<file path="src/rtl/led_scan_pkg.sv">
// Shared types and sizing helpers for the LED matrix scanner and its blink timer.
package led_scan_pkg;

    typedef enum logic [0:0] {
        ST_BLANK = 1'b0,
        ST_DRIVE = 1'b1
    } scan_state_e;

    localparam int BRIGHT_W = 4;

    // Counter width able to hold 0..n-1, never narrower than one bit.
    function automatic int cnt_width(input int n);
        return (n <= 1) ? 1 : $clog2(n);
    endfunction

endpackage

</file>
<file path="src/rtl/led_matrix_scan_if.sv">
// Register-side and pin-side signal bundle of the LED matrix scanner.
interface led_matrix_scan_if #(
    parameter int COLS = 4,
    parameter int ROWS = 3
);
    localparam int N     = ROWS * COLS;
    localparam int IDX_W = led_scan_pkg::cnt_width(N);

    logic                              en;
    logic [N-1:0]                      led_on;
    logic [N-1:0]                      led_blink;
    logic [led_scan_pkg::BRIGHT_W-1:0] brightness;
    logic [COLS-1:0]                   led_x;
    logic [ROWS-1:0]                   led_y;
    logic                              frame_tick;
    logic [IDX_W-1:0]                  scan_idx;

    modport master (
        output en, led_on, led_blink, brightness,
        input  led_x, led_y, frame_tick, scan_idx
    );

    modport slave (
        input  en, led_on, led_blink, brightness,
        output led_x, led_y, frame_tick, scan_idx
    );

endinterface

</file>
<file path="src/rtl/led_blink_timer.sv">
// Counts completed frames and toggles the blink phase every BLINK_FRAMES frames;
// holds its state while the scan is disabled.
module led_blink_timer
    import led_scan_pkg::*;
#(
    parameter int BLINK_FRAMES = 32
) (
    input  logic clk,
    input  logic rst,
    input  logic en,
    input  logic frame_tick,
    output logic blink_phase
);
    localparam int FC_W = cnt_width(BLINK_FRAMES);
    localparam logic [FC_W-1:0] FC_LAST = FC_W'(BLINK_FRAMES - 1);

    logic [FC_W-1:0] frame_cnt_r;
    logic            blink_phase_r;

    // Frame counter and blink phase; phase 1 means blinking LEDs are dark.
    always_ff @(posedge clk) begin
        if (rst) begin
            frame_cnt_r   <= {FC_W{1'b0}};
            blink_phase_r <= 1'b0;
        end else if (en && frame_tick) begin
            if (frame_cnt_r == FC_LAST) begin
                frame_cnt_r   <= {FC_W{1'b0}};
                blink_phase_r <= ~blink_phase_r;
            end else begin
                frame_cnt_r   <= frame_cnt_r + FC_W'(1'b1);
            end
        end
    end

    assign blink_phase = blink_phase_r;

endmodule

</file>
<file path="src/rtl/led_matrix_scan.sv">
// Multiplexed ROWS x COLS LED matrix driver: blank gap + dwell slot per LED, with
// per-LED on/blink control. Define LED_PWM_EN to add global brightness PWM.
module led_matrix_scan
    import led_scan_pkg::*;
#(
    parameter int COLS         = 4,
    parameter int ROWS         = 3,
    parameter int DWELL        = 16384,
    parameter int BLANK_CYC    = 64,
    parameter int BLINK_FRAMES = 32
) (
    input  logic              clk,
    input  logic              rst,
    led_matrix_scan_if.slave  bus
);
    localparam int N     = ROWS * COLS;
    localparam int IDX_W = cnt_width(N);
    localparam int COL_W = cnt_width(COLS);
    localparam int ROW_W = cnt_width(ROWS);
    localparam int CYC_W = cnt_width((DWELL > BLANK_CYC) ? DWELL : BLANK_CYC);

    localparam logic [CYC_W-1:0] DWELL_LAST = CYC_W'(DWELL - 1);
    localparam logic [CYC_W-1:0] BLANK_LAST = CYC_W'(BLANK_CYC - 1);
    localparam logic [COL_W-1:0] COL_LAST   = COL_W'(COLS - 1);
    localparam logic [ROW_W-1:0] ROW_LAST   = ROW_W'(ROWS - 1);

    scan_state_e      state_r,   state_nxt_s;
    logic [CYC_W-1:0] cyc_r,     cyc_nxt_s;
    logic [COL_W-1:0] col_r,     col_nxt_s;
    logic [ROW_W-1:0] row_r,     row_nxt_s;
    logic [IDX_W-1:0] idx_r,     idx_nxt_s;
    logic             tick_nxt_s;

    logic [COLS-1:0]  led_x_r,   x_nxt_s;
    logic [ROWS-1:0]  led_y_r,   y_nxt_s;
    logic             frame_tick_r;
    logic [IDX_W-1:0] scan_idx_r;

    logic             blink_phase_s;
    logic             pwm_gate_s;
    logic             lit_s;

`ifdef LED_PWM_EN
    logic [BRIGHT_W-1:0] pwm_cnt_s;

    assign pwm_cnt_s  = BRIGHT_W'(cyc_r);
    assign pwm_gate_s = (pwm_cnt_s < bus.brightness);
`else
    logic unused_brightness_s;

    assign unused_brightness_s = ^bus.brightness;
    assign pwm_gate_s          = 1'b1;
`endif

    // FSM state register.
    always_ff @(posedge clk) begin
        if (rst) begin
            state_r <= ST_BLANK;
        end else begin
            state_r <= state_nxt_s;
        end
    end

    // Cycle and slot counters; idx tracks row*COLS+col without a multiplier.
    always_ff @(posedge clk) begin
        if (rst) begin
            cyc_r <= {CYC_W{1'b0}};
            col_r <= {COL_W{1'b0}};
            row_r <= {ROW_W{1'b0}};
            idx_r <= {IDX_W{1'b0}};
        end else begin
            cyc_r <= cyc_nxt_s;
            col_r <= col_nxt_s;
            row_r <= row_nxt_s;
            idx_r <= idx_nxt_s;
        end
    end

    // Next-state logic: blank gap, dwell slot, then advance column before row.
    always_comb begin
        state_nxt_s = state_r;
        cyc_nxt_s   = cyc_r;
        col_nxt_s   = col_r;
        row_nxt_s   = row_r;
        idx_nxt_s   = idx_r;
        tick_nxt_s  = 1'b0;
        if (!bus.en) begin
            state_nxt_s = ST_BLANK;
            cyc_nxt_s   = {CYC_W{1'b0}};
            col_nxt_s   = {COL_W{1'b0}};
            row_nxt_s   = {ROW_W{1'b0}};
            idx_nxt_s   = {IDX_W{1'b0}};
        end else begin
            case (state_r)
                ST_BLANK: begin
                    if (cyc_r == BLANK_LAST) begin
                        state_nxt_s = ST_DRIVE;
                        cyc_nxt_s   = {CYC_W{1'b0}};
                    end else begin
                        cyc_nxt_s   = cyc_r + CYC_W'(1'b1);
                    end
                end
                ST_DRIVE: begin
                    if (cyc_r == DWELL_LAST) begin
                        state_nxt_s = ST_BLANK;
                        cyc_nxt_s   = {CYC_W{1'b0}};
                        if (col_r == COL_LAST) begin
                            col_nxt_s = {COL_W{1'b0}};
                            if (row_r == ROW_LAST) begin
                                row_nxt_s  = {ROW_W{1'b0}};
                                idx_nxt_s  = {IDX_W{1'b0}};
                                tick_nxt_s = 1'b1;
                            end else begin
                                row_nxt_s  = row_r + ROW_W'(1'b1);
                                idx_nxt_s  = idx_r + IDX_W'(1'b1);
                            end
                        end else begin
                            col_nxt_s = col_r + COL_W'(1'b1);
                            idx_nxt_s = idx_r + IDX_W'(1'b1);
                        end
                    end else begin
                        cyc_nxt_s = cyc_r + CYC_W'(1'b1);
                    end
                end
                default: begin
                    state_nxt_s = ST_BLANK;
                    cyc_nxt_s   = {CYC_W{1'b0}};
                end
            endcase
        end
    end

    assign lit_s = bus.led_on[idx_r] & ~(bus.led_blink[idx_r] & blink_phase_s) & pwm_gate_s;

    // Line drive pattern: at most one column high and one row low.
    always_comb begin
        x_nxt_s = {COLS{1'b0}};
        y_nxt_s = {ROWS{1'b1}};
        if ((state_r == ST_DRIVE) && lit_s) begin
            x_nxt_s[col_r] = 1'b1;
            y_nxt_s[row_r] = 1'b0;
        end else begin
            x_nxt_s = {COLS{1'b0}};
            y_nxt_s = {ROWS{1'b1}};
        end
    end

    // Output registers, one cycle behind the FSM.
    always_ff @(posedge clk) begin
        if (rst) begin
            led_x_r      <= {COLS{1'b0}};
            led_y_r      <= {ROWS{1'b1}};
            frame_tick_r <= 1'b0;
            scan_idx_r   <= {IDX_W{1'b0}};
        end else begin
            led_x_r      <= x_nxt_s;
            led_y_r      <= y_nxt_s;
            frame_tick_r <= tick_nxt_s;
            scan_idx_r   <= idx_r;
        end
    end

    led_blink_timer #(
        .BLINK_FRAMES (BLINK_FRAMES)
    ) u_blink (
        .clk         (clk),
        .rst         (rst),
        .en          (bus.en),
        .frame_tick  (frame_tick_r),
        .blink_phase (blink_phase_s)
    );

    assign bus.led_x      = led_x_r;
    assign bus.led_y      = led_y_r;
    assign bus.frame_tick = frame_tick_r;
    assign bus.scan_idx   = scan_idx_r;

endmodule

</file>
<file path="src/flat_wrapper.sv">
// flat-port wrapper written by rule: the top's interface ports become plain ports
module led_matrix_scan_flat import led_scan_pkg::*;
#(
    parameter int COLS         = 4,
    parameter int ROWS         = 3,
    parameter int DWELL        = 16384,
    parameter int BLANK_CYC    = 64,
    parameter int BLINK_FRAMES = 32
)
  (clk, rst, bus_en, bus_led_on, bus_led_blink, bus_brightness, bus_led_x, bus_led_y, bus_frame_tick, bus_scan_idx);
  led_matrix_scan_if #(.COLS(COLS), .ROWS(ROWS)) bus_i ();
  input  logic clk;
  input  logic rst;
  input wire logic [$bits(bus_i.en)-1:0] bus_en;
  input wire logic [$bits(bus_i.led_on)-1:0] bus_led_on;
  input wire logic [$bits(bus_i.led_blink)-1:0] bus_led_blink;
  input wire logic [$bits(bus_i.brightness)-1:0] bus_brightness;
  output wire logic [$bits(bus_i.led_x)-1:0] bus_led_x;
  output wire logic [$bits(bus_i.led_y)-1:0] bus_led_y;
  output wire logic [$bits(bus_i.frame_tick)-1:0] bus_frame_tick;
  output wire logic [$bits(bus_i.scan_idx)-1:0] bus_scan_idx;
  assign bus_i.en = bus_en;
  assign bus_i.led_on = bus_led_on;
  assign bus_i.led_blink = bus_led_blink;
  assign bus_i.brightness = bus_brightness;
  assign bus_led_x = bus_i.led_x;
  assign bus_led_y = bus_i.led_y;
  assign bus_frame_tick = bus_i.frame_tick;
  assign bus_scan_idx = bus_i.scan_idx;
  led_matrix_scan #(.COLS(COLS), .ROWS(ROWS), .DWELL(DWELL), .BLANK_CYC(BLANK_CYC), .BLINK_FRAMES(BLINK_FRAMES)) u_core (.clk(clk), .rst(rst), .bus(bus_i));
endmodule
</file>
<file path="config.mk">
export PLATFORM = ihp-sg13g2
export DESIGN_NAME = led_matrix_scan_flat
export DESIGN_NICKNAME = d
export VERILOG_FILES = /design/src/rtl/led_scan_pkg.sv /design/src/rtl/led_matrix_scan_if.sv /design/src/rtl/led_blink_timer.sv /design/src/rtl/led_matrix_scan.sv /design/src/flat_wrapper.sv
export SDC_FILE = /design/constraint.sdc
export NUM_CORES = 1
export LEC_CHECK = 0
export ABC_AREA = 0
export BUFFER_PORTS_ARGS = -buffer_cell sg13g2_buf_2
export CORE_MARGIN = 24
export CORE_UTILIZATION = 45
export DETAILED_ROUTE_END_ITERATION = 12
export GPL_TIMING_DRIVEN = 0
export PLACE_DENSITY = 0.65
export SLEW_MARGIN = 20
export SYNTH_ARGS = -nofsm -noshare
export SYNTH_HDL_FRONTEND = slang
export SYNTH_SLANG_ARGS = --single-unit
</file>
<file path="constraint.sdc">
create_clock -name clk -period 3.6 [get_ports clk]
set_clock_uncertainty 0.05 [all_clocks]
set_input_delay 0.36 -clock clk [delete_from_list [all_inputs] [get_ports clk]]
set_output_delay 0.36 -clock clk [all_outputs]
set_load 0.02 [all_outputs]
</file>
==> Word level (Yosys, flattened, before mapping) <==
Index checks and enable logic that the tools add are counted.
{ "classes": {"addsub": 5, "n_lt_le_gt_ge": 5, "n_mux": 20, "bitwise": 10, "reduce_logical": 10, "n_eq_ne": 5} }
{ "ops": {"columns": ["operator", "n"], "rows": [
  ["14-bit 2-to-1 mux", 2],
  ["14-bit case mux with 2 select lines", 1],
  ["14-bit by 1-bit adder with 14-bit output, second input constant", 1],
  ["14-bit equality test, second input constant", 1],
  ["14-bit by 6-bit equality test with 1-bit output, second input constant", 1],
  ["1-bit binary-select mux with 4-bit select", 2],
  ["4-bit 2-to-1 mux", 2],
  ["1-bit 2-to-1 mux", 7],
  ["1-bit NOT", 7],
  ["2-bit by 3-bit < comparator with 1-bit output, second input constant", 2],
  ["5-bit by 1-bit adder with 5-bit output, second input constant", 1],
  ["5-bit equality test, second input constant", 1],
  ["4-bit by 5-bit < comparator with 1-bit output, second input constant", 1],
  ["5-bit 2-to-1 mux", 1],
  ["5-bit OR reduction", 1],
  ["2-bit by 1-bit adder with 2-bit output, second input constant", 2],
  ["4-bit by 1-bit adder with 4-bit output, second input constant", 1],
  ["1-bit demux with 2-bit select", 2],
  ["2-bit equality test, second input constant", 2],
  ["2-bit by 1-bit >= comparator with 1-bit output, second input constant", 2],
  ["1-bit logical AND", 4],
  ["2-bit 2-to-1 mux", 2],
  ["2-bit AND reduction", 2],
  ["2-bit OR reduction", 2],
  ["4 further kinds", 5]
]} }
{ "totals": {"output_inout_bits": 12, "reg_bits": 41, "elab_cells": 66} }

==> Longest topological paths before layout <==
Gate-level depths: netlist of the first run.
{ "logic_depth": {"ltp_word": 8, "depth_mapped": 6} }

==> By module <==
A second synthesis of the first run with hierarchy kept.
{ "unflattened": {"cells_unflattened": 203, "area_unflattened_um2": 3735.8} }
{ "modules_own_cells": {"columns": ["module", "area_each_um2", "n_inst", "cells_per_inst", "seq_area_each_um2"], "rows": [
  ["led_matrix_scan", 3213.3, 1, 174, 1714.6],
  ["led_blink_timer", 522.5, 1, 29, 293.9]
]} }

==> Least setup slack after synthesis of the first run <==
OpenSTA, ideal clock, no wires.
{ "synth_path": {"path_kind": "input-to-reg", "from": "input port bus_led_blink[0]", "to": "register u_core.led_y_r[0], in the netlist u_core.bus.led_y[0]", "arrival_ns": 1.047, "setup_slack_ns": 2.385, "path_stages": 5, "setup_ns": 0.119, "path_cell_list": "mux2_1 a221oi_1 or3_1 a221oi_1 or3_1"} }
{ "synth_via": {"elab_chain_cells": 8} }
{ "synth_rtl": {"columns": ["item", "line_no", "rtl"], "rows": [
  ["from (decl)", "flat_wrapper.sv:16", "input wire logic [$bits(bus_i.led_blink)-1:0] bus_led_blink;"],
  ["1-bit binary-select mux with 4-bit select", "led_matrix_scan.sv:133", "assign lit_s = bus.led_on[idx_r] & ~(bus.led_blink[idx_r] & blink_phase_s) & pwm_gate_s;"],
  ["1-bit 2-to-1 mux (implied by the code)", "led_matrix_scan.sv:133", null],
  ["1-bit bitwise AND", "led_matrix_scan.sv:133", null],
  ["1-bit NOT", "led_matrix_scan.sv:133", null],
  ["1-bit bitwise AND", "led_matrix_scan.sv:133", null],
  ["1-bit logical AND", "led_matrix_scan.sv:139", "if ((state_r == ST_DRIVE) && lit_s) begin"],
  ["1-bit NOT (no line)", null, null],
  ["2-bit OR reduction (no line)", null, null],
  ["to (signal assigned)", "led_matrix_scan.sv:152", "led_y_r <= {ROWS{1'b1}};"],
  ["to (signal assigned)", "led_matrix_scan.sv:157", "led_y_r <= y_nxt_s;"],
  ["to (decl)", "led_matrix_scan.sv:35", "logic [ROWS-1:0] led_y_r, y_nxt_s;"]
]} }
Every way passes these cells. The select of a mux whose other input is x is not followed.
A chain may end at the register's enable or synchronous reset.

==> Final worst setup path of the first run <==
{ "layout_path": {"from": "register u_core.idx_r[0]", "to": "register u_core.led_y_r[0], in the netlist u_core.bus.led_y[0]"} }
{ "layout_via": {"elab_chain_cells": 8, "elab_cells_between_ends": 10} }
{ "layout_rtl": {"columns": ["item", "line_no", "rtl"], "rows": [
  ["from (decl)", "led_matrix_scan.sv:31", "logic [IDX_W-1:0] idx_r, idx_nxt_s;"],
  ["from (signal assigned)", "led_matrix_scan.sv:70", "idx_r <= {IDX_W{1'b0}};"],
  ["from (signal assigned)", "led_matrix_scan.sv:75", "idx_r <= idx_nxt_s;"],
  ["1-bit binary-select mux with 4-bit select", "led_matrix_scan.sv:133", null],
  ["1-bit 2-to-1 mux (implied by the code)", "led_matrix_scan.sv:133", null],
  ["1-bit bitwise AND", "led_matrix_scan.sv:133", null],
  ["1-bit NOT", "led_matrix_scan.sv:133", null],
  ["1-bit bitwise AND (*)", "led_matrix_scan.sv:133", null],
  ["1-bit logical AND (*)", "led_matrix_scan.sv:139", null],
  ["1-bit NOT (no line) (*)", null, null],
  ["2-bit OR reduction (no line) (*)", null, null]
]} }
Every way passes the cells marked *; elsewhere a longest branch is shown, timed or not. The select of a mux whose other input is x is not followed.

==> impl_metrics.tcl, run 1 <==
set metrics [dict create \
    fmax_mhz 607 \
    die_area_sq_um 19100 \
    postPlaceCellArea_sq_um 4340 \
    synth_top_cell_area_share_pct 54.9 \
    cts_max_level 3 \
    grt_setup_unrepaired "no" \
    path_clk_slew_ps 40 \
    grt_use_total_pct 4.78 \
    cts_inserted_buffers 9 \
    timing.critical_path.fanout_max 8 \
    post_drt_wl_per_cell_microns 21.1 \
    synth.yosys.seq_area_share_pct 54.9 \
    syn-mean-instance-area_sq_um 19.0 \
    power.leakage_nw 224 \
    outcome "completed" \
    compound_gate_fraction_of_synth_area_pct 5.16 \
    initial_core_util_pct 46.9 \
    critPathLaunchType "flop" \
    period_share_pct 45.7 \
    ys_top_cells_by_count "sg13g2_dfrbpq_1, sg13g2_nor2_1, sg13g2_nand2_1, sg13g2_xor2_1, sg13g2_a21oi_1" \
    multiInputGateArea_sq_um 1500 \
    drt_pass1_iterations 4 \
    drcViolationCount 0 \
    postRouteWirelength_mm 6.18 \
    vias_in_the_first_global_route 1578 \
    synth.mux.area_fraction_pct 4.66 \
    reg2regPathDepth 6 \
    pin_count_of_the_biggest_net_entering_global_routing 9 \
    layout-drive-gt1-share_pct 18.1 \
    buffer_ports.inserted 38 \
    main_combinational_cell_family_by_area_after_synthesis "simple AND/OR/NAND/NOR gates" \
    synth_simple_gate_area_share_pct 23.1 \
    gp_congestion 0.583 \
    antennaDiodeCount 0 \
    synth.yosys.warnings 1 \
    dr_wl_metal4_microns 102 \
    worst-setup-path-type "reg -> reg" \
    drv.max_cap_violation_count 0 \
    finalInstanceArea_sq_um 4510 \
    post_synth_xor_area_fraction_pct 7.93 \
    setup_viol 0 \
    cts.sink_count 41 \
    ctsRootBufferMaster "sg13g2_buf_4" \
    synth.cell_area_sq_um 3660 \
    total_power_mw 0.840 \
    rows 23 \
    tap-cell-count 0 \
    hold_start "u_core.col_r[1]$_SDFFE_PP0P_" \
    final_net_count 319 \
    end_kind "flop" \
    worst_hold_path_type "reg -> reg" \
    rel_slew_slack_pct 81.9 \
    synthesis.instances 193 \
    vias_per_cell 5.32 \
    fp.coreArea_sq_um 7800 \
    synth-main-ff-cell "sg13g2_dfrbpq_1" \
    finalHoldWorstSlack_ps 264 \
    ctsResizeCount 0 \
    synth_seq_cells 41 \
    worst_r2r_startpoint "u_core.idx_r[0]$_SDFFE_PP0P_" \
    fillers 422 \
    tritoncts "done" \
    clk-insertion-delay-late_ps 240 \
    num_vias 1558 \
    r2r-end "u_core.bus.led_y[0]$_SDFF_PP1_" \
    grt_first_pass_wirelength_mm 9.94 \
    drt_iter0_drc 105 \
    drv_slew 0 \
    detailed_place_hpwl_mm 4.83 \
    chipWidth_microns 138 \
    cp_data_arrival_time_ps 1710 \
    drv_fanout 0 \
    flow.area_growth_from_synthesis_pct 23.2 \
    antenna_violating_nets_post_route 0 \
    clock_path_buffers 2 \
    post-route-min-period_ps 1650 \
    cts_hold_buffers 0 \
    synth_top_area_cell "sg13g2_dfrbpq_1" \
    timing.reg2reg.setup_slack_ps 1950 \
    power.ir.vdd_worst_mv 2.04 \
    post_cts.repair.setup_buffers 0 \
    io_pins 43 \
    hold_viol_final 0 \
    wirelength_metal2_mm 3.09 \
    worst_hold_path.num_cells 1 \
    powerDensity_nw_per_um2 186 \
    max_slew.worst_pin.slew_ps 455 \
    routed-wl-metal3_mm 2.98 \
    cp_data_required_time_ps 3660 \
    fp.dieH_microns 138 \
    grt_remaining_overflow 0 \
    yosys.cell_count.top_type "sg13g2_dfrbpq_1" \
    antenna_found_initial 0 \
    ys_types 31 \
    seq_area_sq_um 2010 \
    synth_top_cells_by_area "sg13g2_dfrbpq_1, sg13g2_nor2_1, sg13g2_xor2_1, sg13g2_mux4_1, sg13g2_xnor2_1" \
    final_core_utilization_pct 57.8 \
    min_delay_worst_endpoint "u_core.bus.led_x[1]$_SDFF_PP0_" \
    fin_setup_tns_ps 0 \
]
==> registers in the layout, summed over array words and instances, names as in the netlist <==
signal                      count
u_core.bus.scan_idx             4
u_core.bus.led_y                3
u_core.bus.frame_tick           1
u_core.u_blink.frame_cnt_r      5
u_core.col_r                    2
u_core.u_blink.blink_phase      1
u_core.cyc_r                   14
u_core.state_r                  1
u_core.bus.led_x                4
u_core.idx_r                    4
u_core.row_r                    2
==> cell usage in the layout, fill, tap and decap left out, types with 3 or more instances in the layout <==
cell             synthesis  layout
sg13g2_or4_1             3       3
sg13g2_nand2_1          12      12
sg13g2_nand4_1           9       9
sg13g2_buf_1             3       9
sg13g2_xor2_1           12      12
sg13g2_nor2_1           31      31
sg13g2_mux4_1            4       4
sg13g2_nand3_1           8       8
sg13g2_nand2b_1          4       4
sg13g2_nor3_1            5       5
sg13g2_buf_4             1      10
sg13g2_tiehi             1      41
sg13g2_a221oi_1          3       3
sg13g2_o21ai_1           6       6
sg13g2_dfrbpq_1         41      41
sg13g2_a21oi_1          10      10
sg13g2_inv_1             8      15
sg13g2_nor4_1            3       3
sg13g2_xnor2_1           8       8
sg13g2_or3_1             3       3
sg13g2_buf_2             0      38
sg13g2_nor2b_1           5       5
sg13g2_and3_1            3       3
==> critical path, stage by stage (launching register included) <==
cell             delay [ps]
sg13g2_dfrbpq_1         220
sg13g2_buf_16            90
sg13g2_buf_1            230
sg13g2_mux4_1           310
sg13g2_and3_1            90
sg13g2_a221oi_1         380
sg13g2_or3_1            170
==> power by group <==
group	switching, mW	total [mW]	internal [mW]
Sequential	0.000839	0.611	0.611
Combinational	0.0124	0.0236	0.0111
Clock	0.107	0.205	0.0976
==> layout make-up <==
cell class / count / share of cell area (%)
Multi-Input combinational cell: 137 / 33.2
Clock inverter: 7 / 0.845
Inverter: 8 / 0.966
Clock buffer: 9 / 2.90
Sequential cell: 41 / 44.6
Tie cell: 41 / 6.60
Timing Repair Buffer: 44 / 8.62
Buffer: 6 / 2.33
==> logic make-up after synthesis <==
family / after synthesis
AOI/OAI and AO/OA: 19
DFF: 41
other: 1
muxes: 5
and+or+nand+nor: 93
xor gates and xnor gates: 20
buffers and inverters: 14
==> worst max path at each step <==
stage                                             from                             end  slack, ps
after floorplan                       bus_led_blink[0]  u_core.bus.led_y[0]$_SDFF_PP1_       2380
after global placement                bus_led_blink[0]  u_core.bus.led_y[1]$_SDFF_PP1_       2130
after detailed placement  u_core.idx_r[0]$_SDFFE_PP0P_  u_core.bus.led_y[1]$_SDFF_PP1_       1960
after CTS                 u_core.idx_r[0]$_SDFFE_PP0P_  u_core.bus.led_y[1]$_SDFF_PP1_       1940
after global routing      u_core.idx_r[0]$_SDFFE_PP0P_  u_core.bus.led_y[1]$_SDFF_PP1_       1840
final                     u_core.idx_r[0]$_SDFFE_PP0P_  u_core.bus.led_y[0]$_SDFF_PP1_       1950
==> metal layers <==
metal	vias up	global-route usage, %	part of all wire (%)
Metal1	856	-	-
Metal2	679	11.8	50
Metal3	23	7.76	48
Metal4	0	0	1.7
Metal5	-	0	0
==> per-stage QoR <==
| step | setup WS, ps | cells |
|---|---|---|
| final | 1950 | 293 |
| after global routing | 1840 | 293 |
| after global placement | 2130 | 271 |
| after CTS | 1940 | 293 |
| after floorplan | 2380 | 233 |
| after detailed placement | 1960 | 277 |
Note: power is estimated with default switching activity, not from simulation.
==> run 2: changes to the inputs <==
- PLACE_DENSITY: 0.65 -> 0.68
- clock period: 3.6 -> 1.5 ns (I/O delays scaled with it)
==> run 2 against run 1 <==
Effect of this change: clock power grew 140%; final cell count rose by 1.0%; utilization grew 0.33 points; sequential power up 140%; global-route usage fell by 0.11 points; sequential share of layout area is 0.25 points lower; via count down 0.71%; wire length grew 0.79%; first-iteration DRC count down 20%; fmax up 21%; largest power group unchanged; highest routed layer unchanged.
==> impl_metrics.tcl, run 2 (synthesis results as in run 1) <==
set metrics [dict create \
    drt_pass1_iterations 4 \
    hold_viol_final 0 \
    cts_inserted_buffers 9 \
    fp.coreArea_sq_um 7800 \
    pin_count_of_the_biggest_net_entering_global_routing 9 \
    clock_path_buffers 2 \
    grt_first_pass_wirelength_mm 9.91 \
    cts_hold_buffers 0 \
    fmax_mhz 735 \
    timing.critical_path.fanout_max 8 \
    cts.sink_count 41 \
    crit_top_cell "sg13g2_buf_2" \
    antenna_found_initial 0 \
    path_cells "buf_16 -> buf_2 -> mux4_1 -> nand4_1 -> a21oi_1 -> a221oi_1 -> buf_2 -> or3_1" \
    regMostFlops "u_core.cyc_r" \
    initial_core_util_pct 46.9 \
    seq_area_sq_um 2010 \
    vias_in_the_first_global_route 1642 \
    critical_path.startpoint "u_core.idx_r[0]$_SDFFE_PP0P_" \
    buffer_ports.inserted 38 \
    post-route-min-period_ps 1360 \
    cts_max_level 3 \
    critical_path.n_buffers_inverters 3 \
    final_net_count 322 \
    worst-setup-path-type "reg -> reg" \
    worst_hold_path_type "in -> reg" \
    end_kind "flop" \
    worst_path_dominant_cell_family "buffers and inverters" \
    gp_congestion 0.597 \
    die_area_sq_um 19100 \
    most-common-layout-cells "sg13g2_dfrbpq_1, sg13g2_tiehi, sg13g2_buf_2, sg13g2_nor2_1, sg13g2_inv_1" \
    postRouteWirelength_mm 6.22 \
    drcViolationCount 0 \
    dp_cells 277 \
    path_clk_slew_ps 40 \
    largest_reg_flops 14 \
    rel_slew_slack_pct 88.0 \
    reg2regPathDepth 8 \
    power.leakage_nw 220 \
    antennaDiodeCount 0 \
    timing.reg2reg.setup_slack_ps 140 \
    rows 23 \
    worst_r2r_startpoint "u_core.idx_r[0]$_SDFFE_PP0P_" \
    drv_slew 0 \
    setup_viol 0 \
    period_share_pct 90.7 \
    registers_with_the_highest_flip_flop_counts "u_core.cyc_r (14), u_core.u_blink.frame_cnt_r (5)" \
    drt_iter0_drc 84 \
    critPathLaunchType "flop" \
    tritoncts "done" \
    cp_data_arrival_time_ps 1420 \
    flow.area_growth_from_synthesis_pct 23.8 \
    grt_use_total_pct 4.67 \
    tap-cell-count 0 \
    fillers 439 \
    max_slew.worst_pin.slew_ps 301 \
    total_power_mw 2.02 \
    final_cell_count_no_fill 296 \
    chipWidth_microns 138 \
    outcome "completed" \
    powerDensity_nw_per_um2 445 \
    ctsRootBufferMaster "sg13g2_buf_4" \
    post_drt_wl_per_cell_microns 21.0 \
    io_pins 43 \
    drv_fanout 0 \
    r2r-end "u_core.bus.led_y[1]$_SDFF_PP1_" \
    clk-insertion-delay-late_ps 230 \
    antenna_violating_nets_post_route 0 \
    power.ir.vdd_worst_mv 3.80 \
    layout-drive-gt1-share_pct 18.6 \
    grt_remaining_overflow 0 \
    detailed_place_hpwl_mm 4.80 \
    cpMaxStageDelayCell "sg13g2_dfrbpq_1" \
    longest_individual_stage_delay_on_the_worst_path_ps 220 \
    cp_data_required_time_ps 1560 \
    setup.worst_path.end "u_core.bus.led_y[1]$_SDFF_PP1_" \
    fp.dieH_microns 138 \
    vias_per_cell 5.23 \
    worstSetupPathDepth 8 \
    grt_setup_unrepaired "no" \
    drv.max_cap_violation_count 0 \
    num_vias 1547 \
    multiInputGateArea_sq_um 1500 \
]
==> run 2: tightest hold or removal path, delay by kind of cell <==
| family | cells | cell delay (ps) |
|---|---|---|
| buffers and inverters | 2 | 160 |
| AND/OR/NAND/NOR | 1 | 40 |
==> run 2: area by class of cell <==
type	instances	share of cell area, %
clock buffer	9	2.88
clock inverter	7	0.841
multi-input combinational	137	33.0
timing repair buffer	47	9.13
inverter	8	0.961
sequential	41	44.3
buffer	6	2.32
tie	41	6.57
==> run 2: metal layers <==
layer | track usage [%] | wire [microns]
Metal3 | 7.72 | 2920
Metal2 | 11.4 | 3270
Metal4 | 0 | 36
Metal5 | 0 | 0
==> run 2: timing repair <==
item,in CTS,in global routing
setup buffers,1,2
pin swaps,1,1
gates resized for setup,0,1
setup endpoints to repair,7,11
==> run 2: worst min path at each step <==
stage                                  from                                       to  slack, ps  cells after the start
6_report                                rst  u_core.u_blink.blink_phase$_SDFFE_PP0P_        110                      3
3_3_place_gp   u_core.col_r[1]$_SDFFE_PP0P_           u_core.bus.led_x[1]$_SDFF_PP0_        240                      1
5_1_grt                                 rst        u_core.bus.scan_idx[3]$_SDFF_PP0_         90                      3
3_5_place_dp   u_core.col_r[1]$_SDFFE_PP0P_           u_core.bus.led_x[0]$_SDFF_PP0_        250                      1
4_1_cts                                 rst  u_core.u_blink.blink_phase$_SDFFE_PP0P_         90                      3
2_1_floorplan  u_core.col_r[1]$_SDFFE_PP0P_           u_core.bus.led_x[1]$_SDFF_PP0_        230                      1
==> run 2: power breakdown <==
part	internal [mW]	switching, mW	total (mW)
registers	1.47	0.00202	1.47
logic	0.0267	0.0301	0.0568
clock network	0.234	0.257	0.492
==> run 2: through the flow <==
step	utilization, %	hold slack, ps	TNS (ps)	setup slack [ps]	cell area [sq um]
6_report	58.1	107	0	139	4530
4_1_cts	57.9	94.9	0	10.5	4520
2_1_floorplan	-	228	0	326	3950
5_1_grt	58.1	89.9	0	53.8	4530
3_5_place_dp	55.6	245	-657	-131	4340
3_3_place_gp	55.0	244	0	133	4290
